The PDK used here is ASAP7 with modified .lib files: the timing, capacitance and power values were changed, while the .lef, .gds and wire RC files are unchanged. All results below are for the modified .lib, and differ from what the original PDK gives.

`src/rtl/bus_ctrl_pkg.sv`:
```
// Shared encodings for the bus control sequencer: opcodes, FSM states
// and the index-to-one-hot helper used by the register strobe decoders.
package bus_ctrl_pkg;

  typedef enum logic [1:0] {
    OP_LDI  = 2'd0,
    OP_ADDI = 2'd1,
    OP_MV   = 2'd2,
    OP_ADD  = 2'd3
  } opcode_e;

  typedef enum logic [2:0] {
    S_IDLE = 3'd0,
    S_T0   = 3'd1,
    S_T1   = 3'd2,
    S_T2   = 3'd3,
    S_DONE = 3'd4
  } state_e;

  // Widest register file the decoder supports (index width up to 6).
  localparam int MAX_NREGS = 64;

  function automatic logic [MAX_NREGS-1:0] idx2onehot(
    input int unsigned idx
  );
    logic [MAX_NREGS-1:0] v;
    v = MAX_NREGS'(1) << idx;
    return v;
  endfunction

endpackage

```
`src/rtl/bus_ctrl_seq_onehot_dec.sv`:
```
// Register index to one-hot strobe decoder with an in-range flag;
// out-of-range indices yield an all-zero vector and valid=0.
module onehot_dec
  import bus_ctrl_pkg::*;
#(
  parameter int IDX_W = 2,
  parameter int NREGS = 4
) (
  input  logic [IDX_W-1:0] idx,
  output logic [NREGS-1:0] oh,
  output logic             valid
);

  logic [MAX_NREGS-1:0] full;
  logic                 hi_hit;

  assign full = idx2onehot(32'(idx));

  // Any set bit at or above NREGS means the index is out of range.
  if (NREGS < MAX_NREGS) begin : g_part
    assign hi_hit = |full[MAX_NREGS-1:NREGS];
  end else begin : g_full
    assign hi_hit = 1'b0;
  end

  assign valid = ~hi_hit;
  assign oh    = valid ? full[NREGS-1:0] : '0;

endmodule

```
`src/rtl/bus_ctrl_seq.sv`:
```
// Single-bus datapath control sequencer: steps LDI/ADDI/MV/ADD through
// T0..T2 with registered (Moore) strobes and a one-cycle done pulse.
module bus_ctrl_seq
  import bus_ctrl_pkg::*;
#(
  parameter int DATA_W = 8,
  parameter int NREGS  = 4,
  localparam int IDX_W = (NREGS > 1) ? $clog2(NREGS) : 1
) (
  input  logic              clock,
  input  logic              clear,
  input  logic              start,
  input  logic [1:0]        opcode,
  input  logic [IDX_W-1:0]  rd,
  input  logic [IDX_W-1:0]  rs,
  input  logic [IDX_W-1:0]  rt,
  input  logic [DATA_W-1:0] imm,
  output logic [NREGS-1:0]  Rin,
  output logic [NREGS-1:0]  Rout,
  output logic              Yin,
  output logic              Zin,
  output logic              Zout,
  output logic              ImmOut,
  output logic [DATA_W-1:0] ImmData,
  output logic [DATA_W-1:0] AddImm,
  output logic              busy,
  output logic              done,
  output logic              illegal
);

  state_e              state_q, state_d;
  opcode_e             op_q, op_d;
  logic [IDX_W-1:0]    rd_q, rd_d;
  logic [IDX_W-1:0]    rs_q, rs_d;
  logic [IDX_W-1:0]    rt_q, rt_d;
  logic [DATA_W-1:0]   imm_q, imm_d;

  logic [NREGS-1:0]    rin_q, rin_d;
  logic [NREGS-1:0]    rout_q, rout_d;
  logic                yin_q, yin_d;
  logic                zin_q, zin_d;
  logic                zout_q, zout_d;
  logic                immout_q, immout_d;
  logic [DATA_W-1:0]   immdata_q, immdata_d;
  logic [DATA_W-1:0]   addimm_q, addimm_d;
  logic                busy_q, busy_d;
  logic                done_q, done_d;
  logic                illegal_q, illegal_d;

  logic                idle;
  opcode_e             op_c;
  logic [IDX_W-1:0]    rd_c, rs_c, rt_c;
  logic [DATA_W-1:0]   imm_c;
  logic [NREGS-1:0]    rd_oh, rs_oh, rt_oh;
  logic                rd_ok, rs_ok, rt_ok;
  logic                legal;

  // In IDLE the live inputs are the operands about to be latched.
  assign idle  = (state_q == S_IDLE);
  assign op_c  = idle ? opcode_e'(opcode) : op_q;
  assign rd_c  = idle ? rd  : rd_q;
  assign rs_c  = idle ? rs  : rs_q;
  assign rt_c  = idle ? rt  : rt_q;
  assign imm_c = idle ? imm : imm_q;

  onehot_dec #(.IDX_W(IDX_W), .NREGS(NREGS)) u_dec_rd (
    .idx   (rd_c),
    .oh    (rd_oh),
    .valid (rd_ok)
  );

  onehot_dec #(.IDX_W(IDX_W), .NREGS(NREGS)) u_dec_rs (
    .idx   (rs_c),
    .oh    (rs_oh),
    .valid (rs_ok)
  );

  onehot_dec #(.IDX_W(IDX_W), .NREGS(NREGS)) u_dec_rt (
    .idx   (rt_c),
    .oh    (rt_oh),
    .valid (rt_ok)
  );

  // Only the indices an opcode actually uses are range-checked.
  always_comb begin
    legal = 1'b0;
    unique case (op_c)
      OP_LDI:  legal = rd_ok;
      OP_ADDI: legal = rd_ok & rs_ok;
      OP_MV:   legal = rd_ok & rs_ok;
      OP_ADD:  legal = rd_ok & rs_ok & rt_ok;
      default: legal = 1'b0;
    endcase
  end

  always_comb begin
    state_d = state_q;
    op_d    = op_q;
    rd_d    = rd_q;
    rs_d    = rs_q;
    rt_d    = rt_q;
    imm_d   = imm_q;
    unique case (state_q)
      S_IDLE: begin
        if (start && legal) begin
          state_d = S_T0;
          op_d    = op_c;
          rd_d    = rd;
          rs_d    = rs;
          rt_d    = rt;
          imm_d   = imm;
        end
      end
      S_T0: begin
        unique case (op_q)
          OP_LDI, OP_MV: state_d = S_DONE;
          default:       state_d = S_T1;
        endcase
      end
      S_T1:    state_d = (op_q == OP_ADD) ? S_T2 : S_DONE;
      S_T2:    state_d = S_DONE;
      S_DONE:  state_d = S_IDLE;
      default: state_d = S_IDLE;
    endcase
  end

  // Outputs are a function of the state being entered, then registered.
  always_comb begin
    rin_d     = '0;
    rout_d    = '0;
    yin_d     = 1'b0;
    zin_d     = 1'b0;
    zout_d    = 1'b0;
    immout_d  = 1'b0;
    immdata_d = '0;
    addimm_d  = '0;
    done_d    = 1'b0;
    busy_d    = (state_d != S_IDLE);
    illegal_d = idle & start & ~legal;
    unique case (state_d)
      S_T0: begin
        unique case (op_c)
          OP_LDI: begin
            immout_d  = 1'b1;
            immdata_d = imm_c;
            rin_d     = rd_oh;
          end
          OP_MV: begin
            rout_d = rs_oh;
            rin_d  = rd_oh;
          end
          OP_ADDI: begin
            rout_d   = rs_oh;
            addimm_d = imm_c;
            zin_d    = 1'b1;
          end
          OP_ADD: begin
            rout_d = rs_oh;
            yin_d  = 1'b1;
          end
          default: ;
        endcase
      end
      S_T1: begin
        if (op_c == OP_ADD) begin
          rout_d = rt_oh;
          zin_d  = 1'b1;
        end else begin
          zout_d = 1'b1;
          rin_d  = rd_oh;
        end
      end
      S_T2: begin
        zout_d = 1'b1;
        rin_d  = rd_oh;
      end
      S_DONE:  done_d = 1'b1;
      default: ;
    endcase
  end

  always_ff @(posedge clock or posedge clear) begin
    if (clear) begin
      state_q   <= S_IDLE;
      op_q      <= OP_LDI;
      rd_q      <= '0;
      rs_q      <= '0;
      rt_q      <= '0;
      imm_q     <= '0;
      rin_q     <= '0;
      rout_q    <= '0;
      yin_q     <= 1'b0;
      zin_q     <= 1'b0;
      zout_q    <= 1'b0;
      immout_q  <= 1'b0;
      immdata_q <= '0;
      addimm_q  <= '0;
      busy_q    <= 1'b0;
      done_q    <= 1'b0;
      illegal_q <= 1'b0;
    end else begin
      state_q   <= state_d;
      op_q      <= op_d;
      rd_q      <= rd_d;
      rs_q      <= rs_d;
      rt_q      <= rt_d;
      imm_q     <= imm_d;
      rin_q     <= rin_d;
      rout_q    <= rout_d;
      yin_q     <= yin_d;
      zin_q     <= zin_d;
      zout_q    <= zout_d;
      immout_q  <= immout_d;
      immdata_q <= immdata_d;
      addimm_q  <= addimm_d;
      busy_q    <= busy_d;
      done_q    <= done_d;
      illegal_q <= illegal_d;
    end
  end

  assign Rin     = rin_q;
  assign Rout    = rout_q;
  assign Yin     = yin_q;
  assign Zin     = zin_q;
  assign Zout    = zout_q;
  assign ImmOut  = immout_q;
  assign ImmData = immdata_q;
  assign AddImm  = addimm_q;
  assign busy    = busy_q;
  assign done    = done_q;
  assign illegal = illegal_q;

endmodule

```
`config.mk`:
```
export PLATFORM = asap7
export DESIGN_NAME = bus_ctrl_seq
export DESIGN_NICKNAME = d
export VERILOG_FILES = /design/src/rtl/bus_ctrl_pkg.sv /design/src/rtl/bus_ctrl_seq_onehot_dec.sv /design/src/rtl/bus_ctrl_seq.sv
export SDC_FILE = /design/constraint.sdc
export NUM_CORES = 1
export LEC_CHECK = 0
export BUFFER_PORTS_ARGS = -buffer_cell BUFx4_ASAP7_75t_R
export CAP_MARGIN = 40
export CORE_AREA = 3 3 11.8 12
export CORNER = WC
export DETAILED_ROUTE_END_ITERATION = 12
export DIE_AREA = 0 0 14.8 15
export HOLD_SLACK_MARGIN = 12.0
export PLACE_DENSITY = 0.65
export SYNTH_ARGS = -nofsm -noshare
export SYNTH_HDL_FRONTEND = slang
export SYNTH_SLANG_ARGS = --single-unit
export WC_NLDM_LIB_FILES = /design/modified/asap7sc7p5t_AO_RVT_SS_nldm_211120.lib /design/modified/asap7sc7p5t_INVBUF_RVT_SS_nldm_220122.lib /design/modified/asap7sc7p5t_OA_RVT_SS_nldm_211120.lib /design/modified/asap7sc7p5t_SIMPLE_RVT_SS_nldm_211120.lib /design/modified/asap7sc7p5t_SEQ_RVT_SS_nldm_220123.lib
```
`constraint.sdc`:
```
# times in ps, capacitances in fF
create_clock -name clock -period 690 [get_ports clock]
set_input_delay 34.5 -clock clock [delete_from_list [all_inputs] [get_ports clock]]
set_output_delay 34.5 -clock clock [all_outputs]
set_load 2 [all_outputs]
```
`asap7_excerpts/config.mk`:
```
# From asap7/config.mk (excerpt)
# A value set with ?= is a default, which the design's own settings replace.
export DONT_USE_CELLS          = *x1p*_ASAP7* *xp*_ASAP7*
export DONT_USE_CELLS          += SDF* ICG*
export PLACE_DENSITY ?= 0.60
export MIN_ROUTING_LAYER       ?= M2
export MIN_CLK_ROUTING_LAYER   ?= M4
export MAX_ROUTING_LAYER       ?= M7
```
`asap7_excerpts/tech.lef`:
```
# From asap7/lef/asap7_tech_1x_201209.lef (excerpt)
LAYER M2
  TYPE ROUTING ;
  DIRECTION HORIZONTAL ;
  WIDTH 0.018 ;
  PITCH 0.045 0.036 ;
END M2
LAYER M3
  TYPE ROUTING ;
  DIRECTION VERTICAL ;
  PITCH 0.036 ;
  WIDTH 0.018 ;
END M3
LAYER M4
  TYPE ROUTING ;
  DIRECTION HORIZONTAL ;
  PITCH 0.048 ;
  WIDTH 0.024 ;
END M4
LAYER M5
  TYPE ROUTING ;
  DIRECTION VERTICAL ;
  PITCH 0.048 ;
  WIDTH 0.024 ;
END M5
LAYER M6
  TYPE ROUTING ;
  DIRECTION HORIZONTAL ;
  PITCH 0.064 ;
  WIDTH 0.032 ;
END M6
LAYER M7
  TYPE ROUTING ;
  DIRECTION VERTICAL ;
  PITCH 0.064 ;
  WIDTH 0.032 ;
  TYPE ROUTING ;
  DIRECTION VERTICAL ;
END M7
# From asap7/lef/asap7sc7p5t_28_R_1x_220121a.lef (excerpt)
SITE asap7sc7p5t
  CLASS CORE ;
  SIZE 0.054 BY 0.270 ;
END asap7sc7p5t
```
`asap7_excerpts/setRC.tcl`:
```
# From asap7/setRC.tcl (excerpt)
# kohm/um and fF/um, for estimates until the routed wires are extracted.
set_layer_rc -layer M2 -resistance 4.62311E-02 -capacitance 1.84542E-01
set_layer_rc -layer M3 -resistance 3.63251E-02 -capacitance 1.53955E-01
set_layer_rc -layer M4 -resistance 2.03083E-02 -capacitance 1.89434E-01
set_layer_rc -layer M5 -resistance 1.93005E-02 -capacitance 1.71593E-01
set_layer_rc -layer M6 -resistance 1.18619E-02 -capacitance 1.76146E-01
set_layer_rc -layer M7 -resistance 1.25311E-02 -capacitance 1.47030E-01
set_wire_rc -signal -resistance 3.23151E-02 -capacitance 1.73323E-01
set_wire_rc -clock -resistance 5.13971E-02 -capacitance 1.44549E-01
```
`asap7_excerpts/modified/cells.lib`:
```
/* modified .lib: these are not the original PDK's values */
/* Excerpt of the modified library that the flow read. It holds, for a selection of cell families,
   the type with the most instances after synthesis of the first run. It also covers part of the
   worst setup path after layout of the first run. Some of that path's arcs have their delay table,
   with only the index points near the path's slews and loads. Where several tables fit an arc's
   edges, the slowest sets its delay; tables that set no delay on this path are left out. Further
   tables are examples, with their first few index points only. Units and nominal conditions, the
   same in each file, are given once. Everything else is left out. */
/* /design/modified/asap7sc7p5t_AO_RVT_SS_nldm_211120.lib (modified) */
library (asap7sc7p5t_AO_RVT_SS_nldm_211120) {
  delay_model : table_lookup;
  capacitive_load_unit (1,ff);
  leakage_power_unit : "1pW";
  time_unit : "1ps";
  voltage_unit : "1V";
  nom_voltage : 0.63;
  lu_table_template (delay_template_7x7_x1) {
    variable_1 : input_net_transition;
    variable_2 : total_output_net_capacitance;
  }
  cell (AO32x1_ASAP7_75t_R) {
    area : 0.11664;
    leakage_power () {
      value : 1554.58;
    }
    pin (Y) {
      direction : output;
      function : "(A1 * A2 * A3) + (B1 * B2)";
      timing () {
        related_pin : "B1";
        timing_sense : positive_unate;
        timing_type : combinational;
        when : "(A1 * A2 * !A3 * B2)";
        cell_rise (delay_template_7x7_x1) {
          index_1 ("40, 80");
          index_2 ("0.72, 1.44, 2.88");
          values ( \
            "45.8791, 52.2308, 63.1072", \
            "56.7171, 63.3283, 74.4429" \
          );
        }
      }
    }
    pin (A1) {
      direction : input;
      capacitance : 0.443629;
    }
    pin (A2) {
      direction : input;
      capacitance : 0.363711;
    }
    pin (A3) {
      direction : input;
      capacitance : 0.409596;
    }
    pin (B1) {
      direction : input;
      capacitance : 0.394622;
    }
    pin (B2) {
      direction : input;
      capacitance : 0.354439;
    }
  }
  cell (AOI21x1_ASAP7_75t_R) {
    area : 0.11664;
    pin (Y) {
      direction : output;
      function : "(!A1 * !B) + (!A2 * !B)";
      timing () {
        related_pin : "A2";
        timing_sense : negative_unate;
        timing_type : combinational;
        cell_fall (delay_template_7x7_x1) {
          index_1 ("80, 160");
          index_2 ("5.76, 11.52");
          values ( \
            "54.6861, 81.338", \
            "71.3015, 102.065" \
          );
        }
      }
    }
    pin (A1) {
      direction : input;
      capacitance : 0.977977;
    }
    pin (A2) {
      direction : input;
      capacitance : 0.841084;
    }
    pin (B) {
      direction : input;
      capacitance : 1.01303;
    }
  }
  cell (AOI22x1_ASAP7_75t_R) {
    area : 0.1458;
    pin (Y) {
      direction : output;
      function : "(!A1 * !B1) + (!A1 * !B2) + (!A2 * !B1) + (!A2 * !B2)";
      timing () {
        related_pin : "A2";
        timing_sense : negative_unate;
        timing_type : combinational;
        when : "(A1 * !B1 * B2)";
        cell_rise (delay_template_7x7_x1) {
          index_1 ("40, 80, 160, 320");
          index_2 ("0.72, 1.44");
          values ( \
            "27.5979, 33.2619", \
            "34.9556, 42.5474", \
            "44.6765, 54.5245", \
            "57.2867, 70.3378" \
          );
        }
      }
    }
    pin (A1) {
      direction : input;
      capacitance : 0.938273;
    }
    pin (A2) {
      direction : input;
      capacitance : 1.06599;
    }
    pin (B1) {
      direction : input;
      capacitance : 0.856072;
    }
    pin (B2) {
      direction : input;
      capacitance : 0.986433;
    }
  }
}
/* /design/modified/asap7sc7p5t_INVBUF_RVT_SS_nldm_220122.lib (modified) */
library (asap7sc7p5t_INVBUF_RVT_SS_nldm_211120) {
  lu_table_template (delay_template_7x7_x1) {
    variable_1 : input_net_transition;
    variable_2 : total_output_net_capacitance;
  }
  power_lut_template (power_template_7x7_x1) {
    variable_1 : input_transition_time;
    variable_2 : total_output_net_capacitance;
  }
  cell (BUFx2_ASAP7_75t_R) {
    area : 0.0729;
    leakage_power () {
      value : 1584.16;
    }
    pin (Y) {
      direction : output;
      function : "A";
      timing () {
        related_pin : "A";
        timing_sense : positive_unate;
        timing_type : combinational;
        cell_rise (delay_template_7x7_x1) {
          index_1 ("5, 10");
          index_2 ("1.44, 2.88");
          values ( \
            "15.6205, 19.0111", \
            "16.8347, 20.2404" \
          );
        }
      }
    }
    pin (A) {
      direction : input;
      capacitance : 0.481175;
    }
  }
  cell (INVx1_ASAP7_75t_R) {
    area : 0.04374;
    leakage_power () {
      value : 721.301;
    }
    pin (Y) {
      direction : output;
      function : "!A";
      timing () {
        related_pin : "A";
        timing_sense : negative_unate;
        timing_type : combinational;
        cell_rise (delay_template_7x7_x1) {
          index_1 ("5, 10, 20");
          index_2 ("0.72, 1.44, 2.88");
          values ( \
            "10.0354, 14.7695, 24.1175", \
            "11.8226, 16.5894, 25.948", \
            "15.3621, 20.2291, 29.6088" \
          );
        }
      }
      internal_power () {
        related_pin : "A";
        rise_power (power_template_7x7_x1) {
          index_1 ("5, 10");
          index_2 ("0.72, 1.44, 2.88");
          values ( \
            "0.0613622, 0.0623094, 0.0629828", \
            "0.0596081, 0.0609583, 0.0617521" \
          );
        }
      }
    }
    pin (A) {
      direction : input;
      capacitance : 0.607704;
    }
  }
}
/* /design/modified/asap7sc7p5t_OA_RVT_SS_nldm_211120.lib (modified) */
library (asap7sc7p5t_OA_RVT_SS_nldm_211120) {
  lu_table_template (delay_template_7x7_x1) {
    variable_1 : input_net_transition;
    variable_2 : total_output_net_capacitance;
  }
  cell (OA21x2_ASAP7_75t_R) {
    area : 0.10206;
    leakage_power () {
      value : 1547.32;
    }
    pin (Y) {
      direction : output;
      function : "(A1 * B) + (A2 * B)";
      timing () {
        related_pin : "A1";
        timing_sense : positive_unate;
        timing_type : combinational;
        cell_rise (delay_template_7x7_x1) {
          index_1 ("5, 10, 20");
          index_2 ("1.44, 2.88, 5.76");
          values ( \
            "34.4249, 41.0394, 52.5843", \
            "36.1704, 42.794, 54.3427", \
            "40.106, 46.698, 58.2555" \
          );
        }
      }
    }
    pin (A1) {
      direction : input;
      capacitance : 0.620736;
    }
    pin (A2) {
      direction : input;
      capacitance : 0.656938;
    }
    pin (B) {
      direction : input;
      capacitance : 0.643246;
    }
  }
}
/* /design/modified/asap7sc7p5t_SIMPLE_RVT_SS_nldm_211120.lib (modified) */
library (asap7sc7p5t_SIMPLE_RVT_SS_nldm_211120) {
  lu_table_template (delay_template_7x7_x1) {
    variable_1 : input_net_transition;
    variable_2 : total_output_net_capacitance;
  }
  power_lut_template (power_template_7x7_x1) {
    variable_1 : input_transition_time;
    variable_2 : total_output_net_capacitance;
  }
  cell (AND2x2_ASAP7_75t_R) {
    area : 0.08748;
    leakage_power () {
      value : 1716.43;
    }
    pin (Y) {
      direction : output;
      function : "(A * B)";
      timing () {
        related_pin : "A";
        timing_sense : positive_unate;
        timing_type : combinational;
        cell_rise (delay_template_7x7_x1) {
          index_1 ("5, 10, 20");
          index_2 ("1.44, 2.88, 5.76");
          values ( \
            "20.3988, 24.4889, 31.693", \
            "21.4267, 25.5149, 32.7239", \
            "23.3151, 27.3905, 34.5974" \
          );
        }
      }
      internal_power () {
        related_pin : "B";
        rise_power (power_template_7x7_x1) {
          index_1 ("5, 10");
          index_2 ("1.44, 2.88");
          values ( \
            "0.0763664, 0.0796939", \
            "0.0754325, 0.0785395" \
          );
        }
      }
    }
    pin (A) {
      direction : input;
      capacitance : 0.371422;
    }
    pin (B) {
      direction : input;
      capacitance : 0.407022;
    }
  }
  cell (NAND2x1_ASAP7_75t_R) {
    area : 0.08748;
    leakage_power () {
      value : 979.104;
    }
    pin (Y) {
      direction : output;
      function : "(!A) + (!B)";
    }
    pin (A) {
      direction : input;
      capacitance : 0.767666;
    }
    pin (B) {
      direction : input;
      capacitance : 0.767289;
    }
  }
  cell (NAND3x2_ASAP7_75t_R) {
    area : 0.2916;
    pin (Y) {
      direction : output;
      function : "(!A) + (!B) + (!C)";
      timing () {
        related_pin : "C";
        timing_sense : negative_unate;
        timing_type : combinational;
        cell_rise (delay_template_7x7_x1) {
          index_1 ("20, 40, 80");
          index_2 ("11.52, 23.04");
          values ( \
            "65.4238, 106.397", \
            "73.5933, 114.149", \
            "90.3718, 131.11" \
          );
        }
      }
    }
    pin (A) {
      direction : input;
      capacitance : 2.04781;
    }
    pin (B) {
      direction : input;
      capacitance : 1.99969;
    }
    pin (C) {
      direction : input;
      capacitance : 1.8312;
    }
  }
  cell (NOR3x1_ASAP7_75t_R) {
    area : 0.16038;
    leakage_power () {
      value : 1727.52;
    }
    pin (Y) {
      direction : output;
      function : "(!A * !B * !C)";
      timing () {
        related_pin : "A";
        timing_sense : negative_unate;
        timing_type : combinational;
        cell_rise (delay_template_7x7_x1) {
          index_1 ("5, 10");
          index_2 ("0.72, 1.44, 2.88");
          values ( \
            "12.6456, 17.0276, 25.5483", \
            "13.6154, 18.0448, 26.6118" \
          );
        }
      }
    }
    pin (A) {
      direction : input;
      capacitance : 1.12535;
    }
    pin (B) {
      direction : input;
      capacitance : 1.09086;
    }
    pin (C) {
      direction : input;
      capacitance : 1.0498;
    }
  }
  cell (OR2x2_ASAP7_75t_R) {
    area : 0.08748;
    leakage_power () {
      value : 1124.92;
    }
    pin (Y) {
      direction : output;
      function : "(A) + (B)";
      timing () {
        related_pin : "A";
        timing_sense : positive_unate;
        timing_type : combinational;
        cell_rise (delay_template_7x7_x1) {
          index_1 ("5, 10, 20");
          index_2 ("1.44, 2.88, 5.76");
          values ( \
            "27.8299, 33.4908, 43.7365", \
            "29.8389, 35.4944, 45.7723", \
            "33.6455, 39.2864, 49.5396" \
          );
        }
      }
    }
    pin (A) {
      direction : input;
      capacitance : 0.458843;
    }
    pin (B) {
      direction : input;
      capacitance : 0.472216;
    }
  }
  cell (TIEHIx1_ASAP7_75t_R) {
    area : 0.04374;
    leakage_power () {
      value : 0.733538;
    }
    pin (H) {
      direction : output;
      function : "1";
    }
  }
}
/* /design/modified/asap7sc7p5t_SEQ_RVT_SS_nldm_220123.lib (modified) */
library (asap7sc7p5t_SEQ_RVT_SS_nldm_220123) {
  lu_table_template (delay_template_7x7) {
    variable_1 : input_net_transition;
    variable_2 : total_output_net_capacitance;
  }
  power_lut_template (passive_power_template_7x1) {
    variable_1 : input_transition_time;
  }
  cell (DFFASRHQNx1_ASAP7_75t_R) {
    area : 0.37908;
    leakage_power () {
      value : 2442.68;
    }
    pin (QN) {
      direction : output;
      function : "IQN";
      timing () {
        related_pin : "CLK";
        timing_sense : non_unate;
        timing_type : rising_edge;
        cell_fall (delay_template_7x7) {
          index_1 ("20, 40, 80");
          index_2 ("2.88, 5.76, 11.52, 23.04");
          values ( \
            "68.9428, 81.8861, 102.476, 139.115", \
            "73.2986, 86.2331, 106.845, 143.472", \
            "80.262, 93.2098, 113.825, 150.419" \
          );
        }
      }
    }
    pin (CLK) {
      direction : input;
      capacitance : 0.420963;
      internal_power () {
        when : "(!D * !RESETN * !SETN * !QN)";
        rise_power (passive_power_template_7x1) {
          index_1 ("5, 10");
          values ( \
            "0.133729, 0.132738" \
          );
        }
      }
    }
    pin (D) {
      direction : input;
      capacitance : 0.511977;
    }
    pin (RESETN) {
      direction : input;
      capacitance : 0.682904;
    }
    pin (SETN) {
      direction : input;
      capacitance : 0.995618;
    }
    ff (IQN,IQNN) {
      clear : "!SETN";
      clocked_on : "CLK";
      next_state : "!D";
      preset : "!RESETN";
    }
  }
}
```
Results with the modified .lib:
# [Word-level counts from Yosys, hierarchy flattened]
# Index checks and enable logic that the tools add are counted.
[totals] wordCells=85 regBits=50
[classes] reduce_logical=13 bitwise_logic=8 n_mux=32 shift=3 eq_ne=12
[op_table] op="$shl 1x2->64 const A" count=3
[op_table] op="$reduce_or 60->1" count=3
[op_table] op="$mux 8" count=5
[op_table] op="$mux 4" count=7
[op_table] op="$eq 3x2->1 const B" count=4
[op_table] op="$pmux 3 s4" count=1
[op_table] op="$pmux 4 s3" count=1
[op_table] op="$mux 3" count=3
[op_table] op="$eq 2x2->1 const B" count=4
[op_table] op="$mux 2" count=4
[op_table] op="$pmux 4 s2" count=1
[op_table] op="$mux 1" count=7
[op_table] op="$eq 3x1->1 const B" count=2
[op_table] op="$reduce_or 2->1" count=3
[op_table] op="$and 1x1->1" count=4
[op_table] op="$logic_not 2->1" count=2
[op_table] op="$not 1->1" count=4
[op_table] op="$pmux 1 s2" count=2
[op_table] op="$eq 3x3->1 const B" count=1
[op_table] op="$logic_not 3->1" count=1
[op_table] op="$pmux 1 s3" count=1
[op_table] op="$reduce_bool 3->1" count=1
[op_table] op="$reduce_or 3->1" count=1
[op_table] op="$eq 2x1->1 const B" count=1
[op_table] op="other kinds (2)" count=2

# [Longest topological paths before layout]
# Gate-level depths: netlist of the first run.
[depth] ltp_word=13 depth_mapped=7 mapped_depth_nobuf=4

# [Cells and area by module]
# From an unflattened synthesis of the first run, not the netlist that was laid out.
[unflattened] cells_unflattened=219 area_unflattened_um2=30.982
[by_module_without_submodules] module="bus_ctrl_seq" seq_area_each_um2=15.542 area_each_um2=29.014 instances=1 cells_per_inst=198
[by_module_without_submodules] module="onehot_dec" seq_area_each_um2=0.000 area_each_um2=0.656 instances=3 cells_per_inst=7

# [Least setup slack after synthesis of the first run]
# No wires, ideal clock.
[synth_path] path_type="register to register" startpoint="reg done (netlist name)" endpoint="reg rout_q[2], in the netlist Rout[2]" t_required_ps=683.7 slack_ps=399.0 path_stages_with_launch=6 period_less_slack_ps=291.0 t_arrival_ps=284.7 path_cell_list="DFFASRHQNx1 > NAND3x2 > NAND2x2 > OA211x2 > AO32x1 > BUFx3"
[synth_lines] item="end signal: assignment" line_no="bus_ctrl_seq.sv:209" text="rout_q <= rout_d;"
[synth_lines] item="end: declaration" line_no="bus_ctrl_seq.sv:39" text="logic [NREGS-1:0] rout_q, rout_d;"

# [Worst setup path in the final report of the first run]
[layout_path] startpoint="reg state_q[1]" endpoint="reg rout_q[0], in the netlist Rout[0]"
[layout_between] elab_chain_cells=13 word_cells_on_any_way=36
[layout_rtl] item="start: declaration" line_no="bus_ctrl_seq.sv:31" text="state_e state_q, state_d;"
[layout_rtl] item="start signal: assignment" line_no="bus_ctrl_seq.sv:202" text="state_q <= state_d;"
[layout_rtl] item="$logic_not 3->1" line_no="bus_ctrl_seq.sv:59, bus_ctrl_seq.sv:103"
[layout_rtl] item="$mux 2, on equally long branches" line_no="bus_ctrl_seq.sv:61, bus_ctrl_seq.sv:62"
[layout_rtl] item="$shl 1x2->64" line_no="bus_ctrl_pkg.sv:27" text="v = MAX_NREGS'(1) << idx;"
[layout_rtl] item="$reduce_or 60->1" line_no="bus_ctrl_seq_onehot_dec.sv:21" text="assign hi_hit = |full[MAX_NREGS-1:NREGS];"
[layout_rtl] item="$not 1->1" line_no="bus_ctrl_seq_onehot_dec.sv:26" text="assign valid = ~hi_hit;"
[layout_rtl] item="$and 1x1->1" line_no="bus_ctrl_seq.sv:89, bus_ctrl_seq.sv:90, bus_ctrl_seq.sv:91"
[layout_rtl] item="$and 1x1->1" line_no="bus_ctrl_seq.sv:91" text="OP_ADD: legal = rd_ok & rs_ok & rt_ok;"
[layout_rtl] item="$pmux 1 s3" line_no="bus_ctrl_seq.sv:87" text="unique case (op_c)"
[layout_rtl] item="$logic_and 1x1->1" line_no="bus_ctrl_seq.sv:105" text="if (start && legal) begin"
[layout_rtl] item="$mux 3" line_no="bus_ctrl_seq.sv:105"
[layout_rtl] item="$pmux 3 s4" line_no="bus_ctrl_seq.sv:103" text="unique case (state_q)"
[layout_rtl] item="$eq 3x2->1 or $eq 3x1->1 (tied branches)" line_no="bus_ctrl_seq.sv:140" text="unique case (state_d)"
[layout_rtl] item="$pmux 4 s2 *" line_no="bus_ctrl_seq.sv:140"
# Every way passes the cells marked *; elsewhere a longest branch is shown, timed or not.
# A chain may end at the register's enable or synchronous reset.

# [Use of the excerpt's cells after synthesis of the first run]
[synth_cell_usage] lib_cell="DFFASRHQNx1" count=39 total_area_um2=14.784
[synth_cell_usage] lib_cell="INVx1" count=37 total_area_um2=1.618
[synth_cell_usage] lib_cell="AND2x2" count=14 total_area_um2=1.225
[synth_cell_usage] lib_cell="NAND2x1" count=11 total_area_um2=0.962
[synth_cell_usage] lib_cell="BUFx2" count=11 total_area_um2=0.802
[synth_cell_usage] lib_cell="OA21x2" count=10 total_area_um2=1.021
[synth_cell_usage] lib_cell="AO32x1" count=4 total_area_um2=0.467
[synth_cell_usage] lib_cell="AOI21x1" count=4 total_area_um2=0.467
[synth_cell_usage] lib_cell="NAND3x2" count=1 total_area_um2=0.292
[synth_cell_usage] lib_cell="NOR3x1" count=1 total_area_um2=0.160
[synth_cell_usage] lib_cell="AOI22x1" count=1 total_area_um2=0.146
[synth_cell_usage] lib_cell="OR2x2" count=1 total_area_um2=0.087
[synth_cell_usage] lib_cell="TIEHIx1" count=1 total_area_um2=0.044
[synth_cell_usage] lib_cell="other types (14)" count=38 total_area_um2=4.228
[synth_cell_usage] lib_cell="total" count=173 total_area_um2=26.302

# [Cell delays on the worst setup path of the routed design of the first run]
# Extracted parasitics: loads include the wires, and delays are computed at the effective capacitance, not at the whole load.
[layout_path_start] path_type="register to register" launch_clk_at_ps=47.5
[layout_arcs] lib_cell="DFFASRHQNx1" pins="CLK -> QN" edge_in_out="rise -> fall" input_wire_delay_ps=0.0 input_slew_ps=34.2 output_load_fF=6.99 arc_delay_ps=88.9
[layout_arcs] lib_cell="NAND3x2" pins="C -> Y" edge_in_out="fall -> rise" input_wire_delay_ps=0.9 input_slew_ps=64.4 output_load_fF=14.49 arc_delay_ps=93.3
[layout_arcs] lib_cell="AOI21x1" pins="A2 -> Y" edge_in_out="rise -> fall" input_wire_delay_ps=0.7 input_slew_ps=142.9 output_load_fF=8.67 arc_delay_ps=82.3
[layout_arcs] lib_cell="AOI22x1" pins="A2 -> Y" edge_in_out="fall -> rise" input_wire_delay_ps=0.6 input_slew_ps=112.9 output_load_fF=1.18 arc_delay_ps=44.4
[layout_arcs] lib_cell="AO32x1" pins="B1 -> Y" edge_in_out="rise -> rise" input_wire_delay_ps=0.2 input_slew_ps=54.4 output_load_fF=0.63 arc_delay_ps=49.0
[layout_path_end] t_arrival_ps=407.9 t_required_ps=718.2 slack_ps=310.3

Results with the modified .lib:
==> results of run 1 <==
==> path summary, 6_finish.rpt <==
check	from	endpoint	slack, ps	cells past startpoint
setup / recovery	state_q[1]$_DFF_PP0_	Rout[0]$_DFF_PP0_	310	4
hold / removal	start	ImmData[4]$_DFF_PP0_	22	2
setup reg to reg	state_q[1]$_DFF_PP0_	Rout[0]$_DFF_PP0_	310	4
hold reg to reg	op_q[0]$_DFFE_PP0P_	op_q[0]$_DFFE_PP0P_	57	1
max in group asynchronous	clear	rs_q[0]$_DFFE_PP0P_	580	2
min in group asynchronous	clear	Rout[3]$_DFF_PP0_	58	2
==> registers in the layout (all words and copies together), names as in the netlist <==
register  cells
AddImm        8
ImmData       8
ImmOut        1
Rin           4
Rout          4
Yin           1
Zin           1
Zout          1
busy          1
done          1
op_q          2
rd_q          2
rs_q          1
rt_q          2
state_q       2
==> metrics by stage <==
stage | hold WS (ps) | worst slack [ps] | cells | util [%]
global route | 17.81 | 293.7 | 323 | 45.79
detailed placement | 57.73 | 317.6 | 307 | 44.21
CTS | 20.85 | 311.5 | 323 | 45.79
finish | 22.33 | 310.3 | 323 | 45.79
floorplan | 41.73 | 399.0 | 211 | -
global placement | 57.98 | 324.5 | 307 | 44.21
==> power by group through the flow <==
| stage | logic [W] | clock network [W] | registers (W) |
|---|---|---|---|
| 2_1_floorplan | 0.0000701 | 0 | 0.0000464 |
| 3_3_place_gp | 0.0000815 | 0 | 0.0000494 |
| 3_5_place_dp | 0.0000823 | 0 | 0.0000495 |
| 4_1_cts | 0.0000829 | 0.0000221 | 0.0000488 |
| 5_1_grt | 0.0000875 | 0.0000241 | 0.0000497 |
| 6_report | 0.0000815 | 0.0000217 | 0.0000487 |
==> worst max-delay path, delay by kind of cell, from the launching register on <==
| kind | cells | cell delay, ps |
|---|---|---|
| compound gates | 3 | 176 |
| simple gates | 1 | 93 |
| flops | 1 | 89 |
==> cell usage after synthesis (all sizes together), types with 2 or more instances <==
| library cell | instances | area share [%] |
|---|---|---|
| AND3 | 4 | 1.3 |
| AND2 | 14 | 4.7 |
| OAI21 | 4 | 1.8 |
| AO21 | 2 | 0.67 |
| NAND2 | 12 | 4.2 |
| BUF | 16 | 5.0 |
| AOI221 | 2 | 1.6 |
| AO32 | 4 | 1.8 |
| AND5 | 9 | 4.0 |
| AND4 | 3 | 1.2 |
| INV | 37 | 6.2 |
| DFFASRHQN | 39 | 56 |
| AOI21 | 4 | 1.8 |
| OA21 | 10 | 3.9 |
| OA211 | 5 | 2.2 |
==> area by class of cell <==
type	count	area, µm²	area share, %
Multi-Input combinational cell	79	8.486	24.52
Clock buffer	6	0.4811	1.390
Clock inverter	2	0.1312	0.3791
Tap cell	64	1.866	5.392
Inverter	37	1.633	4.718
Timing Repair Buffer	56	5.482	15.84
Sequential cell	39	14.78	42.71
Tie cell	40	1.750	5.055
==> timing repair <==
item / CTS / global route
hold buffers: 8 / 0
endpoints found under the hold margin: 13 / 0
gates resized for setup: 0 / 0
==> placed cells by master (no fill, tap or decap) <==
| master | count |
|---|---|
| BUFx4 | 48 |
| NAND2x2 | 1 |
| AOI221x1 | 2 |
| AND3x1 | 4 |
| NAND3x2 | 1 |
| OR3x1 | 1 |
| OR2x2 | 1 |
| AND5x1 | 9 |
| AO21x1 | 2 |
| TIEHIx1 | 39 |
| AND4x1 | 3 |
| AOI22x1 | 1 |
| OAI21x1 | 4 |
| NOR3x1 | 1 |
| BUFx4f | 1 |
| BUFx2 | 13 |
| NAND2x1 | 11 |
| TIELOx1 | 1 |
| AND2x2 | 14 |
| OA211x2 | 5 |
| AOI21x1 | 4 |
| INVx2 | 2 |
| INVx3 | 1 |
| AO32x1 | 4 |
| OA21x2 | 10 |
| INVx1 | 36 |
| DFFASRHQNx1 | 39 |
| NOR2x1 | 1 |
==> routing by layer <==
layer,wire length (µm),up-vias
M1,-,682
M5,63,0
M2,172,916
M7,0,-
M3,246,91
M4,55,33
M6,0,0
==> cell families (layout without fill, tap and decap cells) <==
kind of cell,Yosys count,in the layout,synth area share (%)
compound gates,32,32,14.19
buf+inv,53,101,11.20
flops,39,39,56.21
other cells,2,40,0.3326
simple gates,47,47,18.07
==> tab_implementation.tex, run 1 <==
\begin{tabular}{lr}
\hline
Metric & Value \\
\hline
\multicolumn{2}{l}{\textbf{Run status}} \\
Status & finished, final reports clean \\
\multicolumn{2}{l}{\textbf{Setup path}} \\
Critical-path cell with the highest stage delay & NAND3x2 \\
Highest net fanout along the worst path & 16 \\
Crit path kind & flip-flop to flip-flop \\
Critical Path Sink Type & flip-flop \\
Worst EP required & 718 ps \\
Critical Path, Cell by Cell & NAND3x2 -> AOI21x1 -> AOI22x1 -> AO32x1 \\
Delay contributed by the slowest stage of the critical path & 93 ps \\
WP data arrival & 408 ps \\
Element type at the critical path start & flip-flop \\
\multicolumn{2}{l}{\textbf{STA}} \\
Worst-Margin Slew & 250.5 ps \\
Post-route clock skew & 4.824 ps \\
Highest attainable clock frequency & 2634 MHz \\
Final period utilization & 55.03\% \\
Headroom to the max-slew limit & 21.70\% \\
Total negative slack & 0 ps \\
Final number of hold-violating endpoints & 0 \\
Final period demand of the worst path & 379.7 ps \\
Max Transition Viols Final & 0 \\
RSZ-0062 raised after global routing & false \\
Count of final setup violators & 0 \\
\multicolumn{2}{l}{\textbf{Drt}} \\
Remaining routing DRC violations & 0 \\
DRT Wirelength & 538 µm \\
Antenna Violating Nets Remaining & 0 \\
First DRT Iteration DRCs & 15 \\
DR WL/cell & 1.666 µm \\
Iteration count of the initial detailed-routing pass & 3 \\
Routed via count & 1722 \\
Via density per instance & 5.331 \\
\multicolumn{2}{l}{\textbf{Power and ir drop}} \\
Part of the total power dissipated in combinational logic & 53.6\% \\
Reported net switching power & 0.00007898 W \\
Power density of the placed cells & 4389 nW/µm² \\
Switching part of the total & 51.99\% \\
VDD IR-drop max & 1303 µV \\
Leak & 289.3 nW \\
Sequential cell fraction of total power & 32.1\% \\
Clk pwr share & 14.3\% \\
Final total power & 0.0001519 W \\
Internal power summed over all cells & 0.00007266 W \\
\multicolumn{2}{l}{\textbf{Die}} \\
DIE AREA & 222.0 µm² \\
Core outline area & 75.58 µm² \\
Vertical die dimension & 15 µm \\
Ports & 50 \\
Std cell rows & 32 \\
Initial standard-cell utilization of the core & 34.80\% \\
Horizontal extent of the die & 14.80 µm \\
\multicolumn{2}{l}{\textbf{Logic synthesis}} \\
Mapped Avg Cell Area & 0.1520 µm² \\
Total of flip-flops plus latches after synthesis & 39 \\
Post-synth top flop & DFFASRHQNx1 \\
Number of unique standard cell types used by synthesis & 27 \\
FFs w/ async S/R, synth & 100.0\% \\
Combined area of all synthesized cells & 26.30 µm² \\
Number of warnings issued by yosys & 1 \\
Post-synthesis sequential area ratio & 56.21\% \\
Gate count after technology mapping & 173 \\
\multicolumn{2}{l}{\textbf{CTS}} \\
Later-pin clock latency in the skew report & 48 ps \\
CTS max path bufs & 2 \\
Number of buffers created by CTS & 5 \\
H-tree depth & 2 \\
TritonCTS clock tree & built \\
Sink Count & 39 \\
Setup fix buffers added after clock tree synthesis & 0 \\
Clock root buffer & BUFx2 \\
Clock input transition at the sequential cells of the worst setup and hold paths & 34 ps \\
\multicolumn{2}{l}{\textbf{GRT}} \\
M3 track demand over resource & 5.692\% \\
GRT Resource Usage Total & 2.984\% \\
Vias in the first global route & 1634 \\
First-pass GRT wire length & 829 µm \\
M2 track demand over resource & 5.070\% \\
Busiest layer in global routing & M3 \\
M4 demand-to-capacity share in global routing & 1.491\% \\
Overall overflow remaining after global route & 0 \\
Largest net degree at the start of global routing & 40 \\
\multicolumn{2}{l}{\textbf{Final layout}} \\
Layout area overhead & 31.60\% \\
Final net count & 277 \\
Fraction of layout cells with a size suffix above 1 & 37.45\% \\
Final design area excluding fillers & 34.61 µm² \\
Layout filler cell count & 399 \\
Number of antenna cells inserted & 0 \\
\multicolumn{2}{l}{\textbf{Placement}} \\
Placed standard-cell area & 33.42 µm² \\
IO buf count & 48 \\
HPWL reported at the end of detailed placement & 454.7 µm \\
Routability congestion estimate from global placement & 0.5007 \\
\multicolumn{2}{l}{\textbf{Job}} \\
Max Cap Violations & 0 \\
\multicolumn{2}{l}{\textbf{Min path}} \\
Class of the tightest hold or removal check & input port to flip-flop \\
\hline
\end{tabular}
(Power assumes the default switching activity.)
==> inputs of run 2 (changes only) <==
--- a/config.mk
+++ b/config.mk
@@ -5,14 +5,15 @@
 export SDC_FILE = /design/constraint.sdc
 export NUM_CORES = 1
 export LEC_CHECK = 0
+export ABC_AREA = 1
 export BUFFER_PORTS_ARGS = -buffer_cell BUFx4_ASAP7_75t_R
 export CAP_MARGIN = 40
-export CORE_AREA = 3 3 11.8 12
+export CORE_AREA = 3 3 13 13.2
 export CORNER = WC
 export DETAILED_ROUTE_END_ITERATION = 12
-export DIE_AREA = 0 0 14.8 15
+export DIE_AREA = 0 0 16 16.2
 export HOLD_SLACK_MARGIN = 12.0
-export PLACE_DENSITY = 0.65
+export PLACE_DENSITY = 0.66
 export SYNTH_ARGS = -nofsm -noshare
 export SYNTH_HDL_FRONTEND = slang
 export SYNTH_SLANG_ARGS = --single-unit
==> constraint.sdc (replaced) <==
# times in ps, capacitances in fF
create_clock -name clock -period 330 [get_ports clock]
set_input_delay 16.5 -clock clock [delete_from_list [all_inputs] [get_ports clock]]
set_output_delay 16.5 -clock clock [all_outputs]
set_load 2 [all_outputs]
Results with the modified .lib:
==> tab_implementation.tex, run 2 <==
\begin{tabular}{lr}
\hline
Metric & Value \\
\hline
\multicolumn{2}{l}{\textbf{Run status}} \\
Status & finished, final reports clean \\
\multicolumn{2}{l}{\textbf{Drt}} \\
DRT Wirelength & 679 µm (+26\%) \\
Antenna Violating Nets Remaining & 0 (unchanged) \\
Routed via count & 2250 (+31\%) \\
First DRT Iteration DRCs & 40 (+25) \\
DR WL/cell & 1.579 µm (-5.2\%) \\
Iteration count of the initial detailed-routing pass & 3 (unchanged) \\
Via density per instance & 5.233 (-1.9\%) \\
Remaining routing DRC violations & 0 (unchanged) \\
\multicolumn{2}{l}{\textbf{Logic synthesis}} \\
Number of unique standard cell types used by synthesis & 26 (-3.7\%) \\
Gate count after technology mapping & 241 (+39\%) \\
Post-synth top flop & DFFASRHQNx1 \\
Post-synthesis sequential area ratio & 52.07\% (-4.1 points) \\
Top post-synthesis cells by count & DFFASRHQNx1 (47), NOR2x1 (44), INVx1 (40), AO21x1 (24), AND2x2 (18) \\
FFs w/ async S/R, synth & 100.0\% (unchanged) \\
Total of flip-flops plus latches after synthesis & 47 (+21\%) \\
Share of the synthesized area in the top cell type & 52.07\% (-4.1 points) \\
Dominant cell by count in the synthesized netlist & DFFASRHQNx1 \\
Mapped Avg Cell Area & 0.1420 µm² (-6.6\%) \\
Number of warnings issued by yosys & 1 (unchanged) \\
Combined area of all synthesized cells & 34.22 µm² (+30\%) \\
Biggest area contributors in the synthesized netlist & DFFASRHQNx1 (52\%), NOR2x1 (11\%), AO21x1 (6.1\%) \\
Top cell type by total area after synthesis & DFFASRHQNx1 \\
\multicolumn{2}{l}{\textbf{STA}} \\
Total negative slack & 0 ps (unchanged) \\
Worst-Margin Slew & 139.5 ps (-111.0 ps) \\
Post-route clock skew & 6.423 ps (+1.599 ps) \\
Final period demand of the worst path & 296.6 ps (-83.14 ps) \\
Final period utilization & 89.87\% (+35 points) \\
Max Transition Viols Final & 0 (unchanged) \\
Final number of hold-violating endpoints & 0 (unchanged) \\
RSZ-0062 raised after global routing & false \\
Headroom to the max-slew limit & 56.40\% (+35 points) \\
Count of final setup violators & 0 (unchanged) \\
Highest attainable clock frequency & 3372 MHz (+28\%) \\
\multicolumn{2}{l}{\textbf{Setup path}} \\
Critical Path Sink Type & flip-flop \\
Worst reg2reg path endpoint & Zin\$\_DFF\_PP0\_ \\
Element type at the critical path start & flip-flop \\
Worst EP required & 363 ps (-355 ps) \\
Crit path kind & flip-flop to flip-flop \\
Highest net fanout along the worst path & 10 (-6) \\
Startpoint of the worst-slack reg-to-reg timing path & done\$\_DFF\_PP0\_ \\
Setup slack of the worst register-to-register path & 33 ps (-277 ps) \\
WP data arrival & 330 ps (-78 ps) \\
Logic depth of the worst register-to-register path & 6 (+2) \\
\multicolumn{2}{l}{\textbf{Die}} \\
Vertical die dimension & 16.20 µm (+8.0\%) \\
Core outline area & 96.58 µm² (+28\%) \\
Std cell rows & 36 (+13\%) \\
Horizontal extent of the die & 16 µm (+8.1\%) \\
Initial standard-cell utilization of the core & 35.43\% (+0.63 points) \\
Ports & 50 (unchanged) \\
DIE AREA & 259.2 µm² (+17\%) \\
\multicolumn{2}{l}{\textbf{Final layout}} \\
Fraction of layout cells with a size suffix above 1 & 32.12\% (-5.3 points) \\
Layout area overhead & 32.04\% \\
Most common library cell in the layout ignoring fill and taps & BUFx4 \\
Final net count & 376 (+36\%) \\
Highest-count cells in the layout ignoring fill and taps & BUFx4 (48), DFFASRHQNx1 (47), TIEHIx1 (47), NOR2x1 (44), INVx1 (39) \\
Number of antenna cells inserted & 0 (unchanged) \\
Area taken by multi-input logic gates & 13.27 µm² (+56\%) \\
Layout filler cell count & 538 (+35\%) \\
Flip-flop and latch area & 17.82 µm² (+21\%) \\
Number of standard cells in the layout, taps in and fillers out & 430 (+33\%) \\
\multicolumn{2}{l}{\textbf{CTS}} \\
Sink Count & 47 (+21\%) \\
Later-pin clock latency in the skew report & 53 ps (+6 ps) \\
CTS max path bufs & 2 (unchanged) \\
Clock root buffer & BUFx2 \\
TritonCTS clock tree & built \\
Number of buffers created by CTS & 5 (unchanged) \\
H-tree depth & 2 (unchanged) \\
Setup fix buffers added after clock tree synthesis & 0 (unchanged) \\
Clock input transition at the sequential cells of the worst setup and hold paths & 46 ps (+12 ps) \\
\multicolumn{2}{l}{\textbf{Power and ir drop}} \\
Internal power summed over all cells & 0.0002339 W (+220\%) \\
Sequential cell fraction of total power & 27.3\% (-4.8 points) \\
Clk pwr share & 13.8\% (-0.5 points) \\
Reported net switching power & 0.0002608 W (+230\%) \\
VDD IR-drop max & 3237 µV (+150\%) \\
Switching part of the total & 52.68\% (+0.70 points) \\
Leak & 398.8 nW (+38\%) \\
Power density of the placed cells & 10960 nW/µm² (+150\%) \\
Part of the total power dissipated in combinational logic & 58.9\% (+5.3 points) \\
\multicolumn{2}{l}{\textbf{GRT}} \\
Overall overflow remaining after global route & 0 (unchanged) \\
Largest net degree at the start of global routing & 48 (+20\%) \\
First-pass GRT wire length & 1.066 mm (+29\%) \\
Vias in the first global route & 2087 (+28\%) \\
GRT Resource Usage Total & 3.203\% (+0.22 points) \\
\multicolumn{2}{l}{\textbf{Placement}} \\
HPWL reported at the end of detailed placement & 555.8 µm (+22\%) \\
Placed cell count & 403 (+31\%) \\
Routability congestion estimate from global placement & 0.5195 (+3.8\%) \\
IO buf count & 48 (unchanged) \\
\multicolumn{2}{l}{\textbf{Min path}} \\
Class of the tightest hold or removal check & input port to async pin \\
\multicolumn{2}{l}{\textbf{Job}} \\
Max Cap Violations & 0 (unchanged) \\
\hline
\end{tabular}
## run 2: how the worst max path moves through the flow
stage,from,to,slack (ps),cells past startpoint
3_3_place_gp,done$_DFF_PP0_,Zin$_DFF_PP0_,20,6
3_5_place_dp,done$_DFF_PP0_,Zin$_DFF_PP0_,13,6
5_1_grt,done$_DFF_PP0_,Zin$_DFF_PP0_,20,6
4_1_cts,done$_DFF_PP0_,Zin$_DFF_PP0_,6,6
2_1_floorplan,state_q[1]$_DFF_PP0_,Rin[0]$_DFF_PP0_,67,7
6_report,done$_DFF_PP0_,Zin$_DFF_PP0_,33,6
## run 2: power groups by stage
stage / registers, W / logic [W] / clock network, W
after floorplan: 0.000136 / 0.000238 / 0
after global placement: 0.000137 / 0.000288 / 0
after detailed placement: 0.000137 / 0.000292 / 0
after CTS: 0.000135 / 0.000295 / 0.0000700
after global routing: 0.000138 / 0.000313 / 0.0000738
final: 0.000135 / 0.000291 / 0.0000686
## run 2: metal layers
layer | wire length (µm) | track usage (%) | up-vias
M4 | 39 | 1.037 | 38
M6 | 0 | 0 | 0
M1 | - | - | 908
M7 | 0 | 0 | -
M2 | 256 | 6.388 | 1213
M3 | 325 | 6.327 | 91
M5 | 56 | 1.889 | 0
## run 2: logic make-up (layout without fill, tap and decap cells)
kind of cell / count (synthesis) / count (layout) / share of synthesized area (%)
buffers and inverters: 54 / 125 / 8.948
other: 2 / 48 / 0.2556
DFF: 47 / 47 / 52.07
and+or+nand+nor: 105 / 105 / 29.53
AOI/OAI and AO/OA: 33 / 33 / 9.203
## run 2: what timing repair did
item	in CTS	in global routing
resized for setup	0	1
hold buffers	14	5
hold endpoints to repair	14	5
setup endpoints to repair	0	2
## run 2: per-stage QoR
step	instance area, µm²	total power, W	worst slack, ps	utilization (%)	hold WS (ps)
final	45.18	0.0004951	33.43	46.78	14.13
after detailed placement	42.79	0.0004290	13.01	44.31	59.62
after CTS	44.80	0.0005000	6.407	46.39	12.70
after global routing	45.18	0.0005252	19.69	46.78	12.19
after floorplan	36.23	0.0003741	67.36	-	34.00
after global placement	42.79	0.0004251	19.58	44.31	59.22
## run 2: layout make-up
type	instances	area share, %
clock inverters	2	0.4195
well taps	72	4.647
multi-input cells	138	29.36
tie cells	48	4.647
repair buffers	74	15.39
clock buffers	6	1.775
inverters	43	4.324
flip-flops and latches	47	39.43
## run 2: worst max-delay path, stage by stage, from the launching register on
cell and delay [ps]:
DFFASRHQNx1 70, AND3x2 58, NOR2x1 24, NOR2x1 29
AND3x1 54, NOR2x1 25, INVx1 15
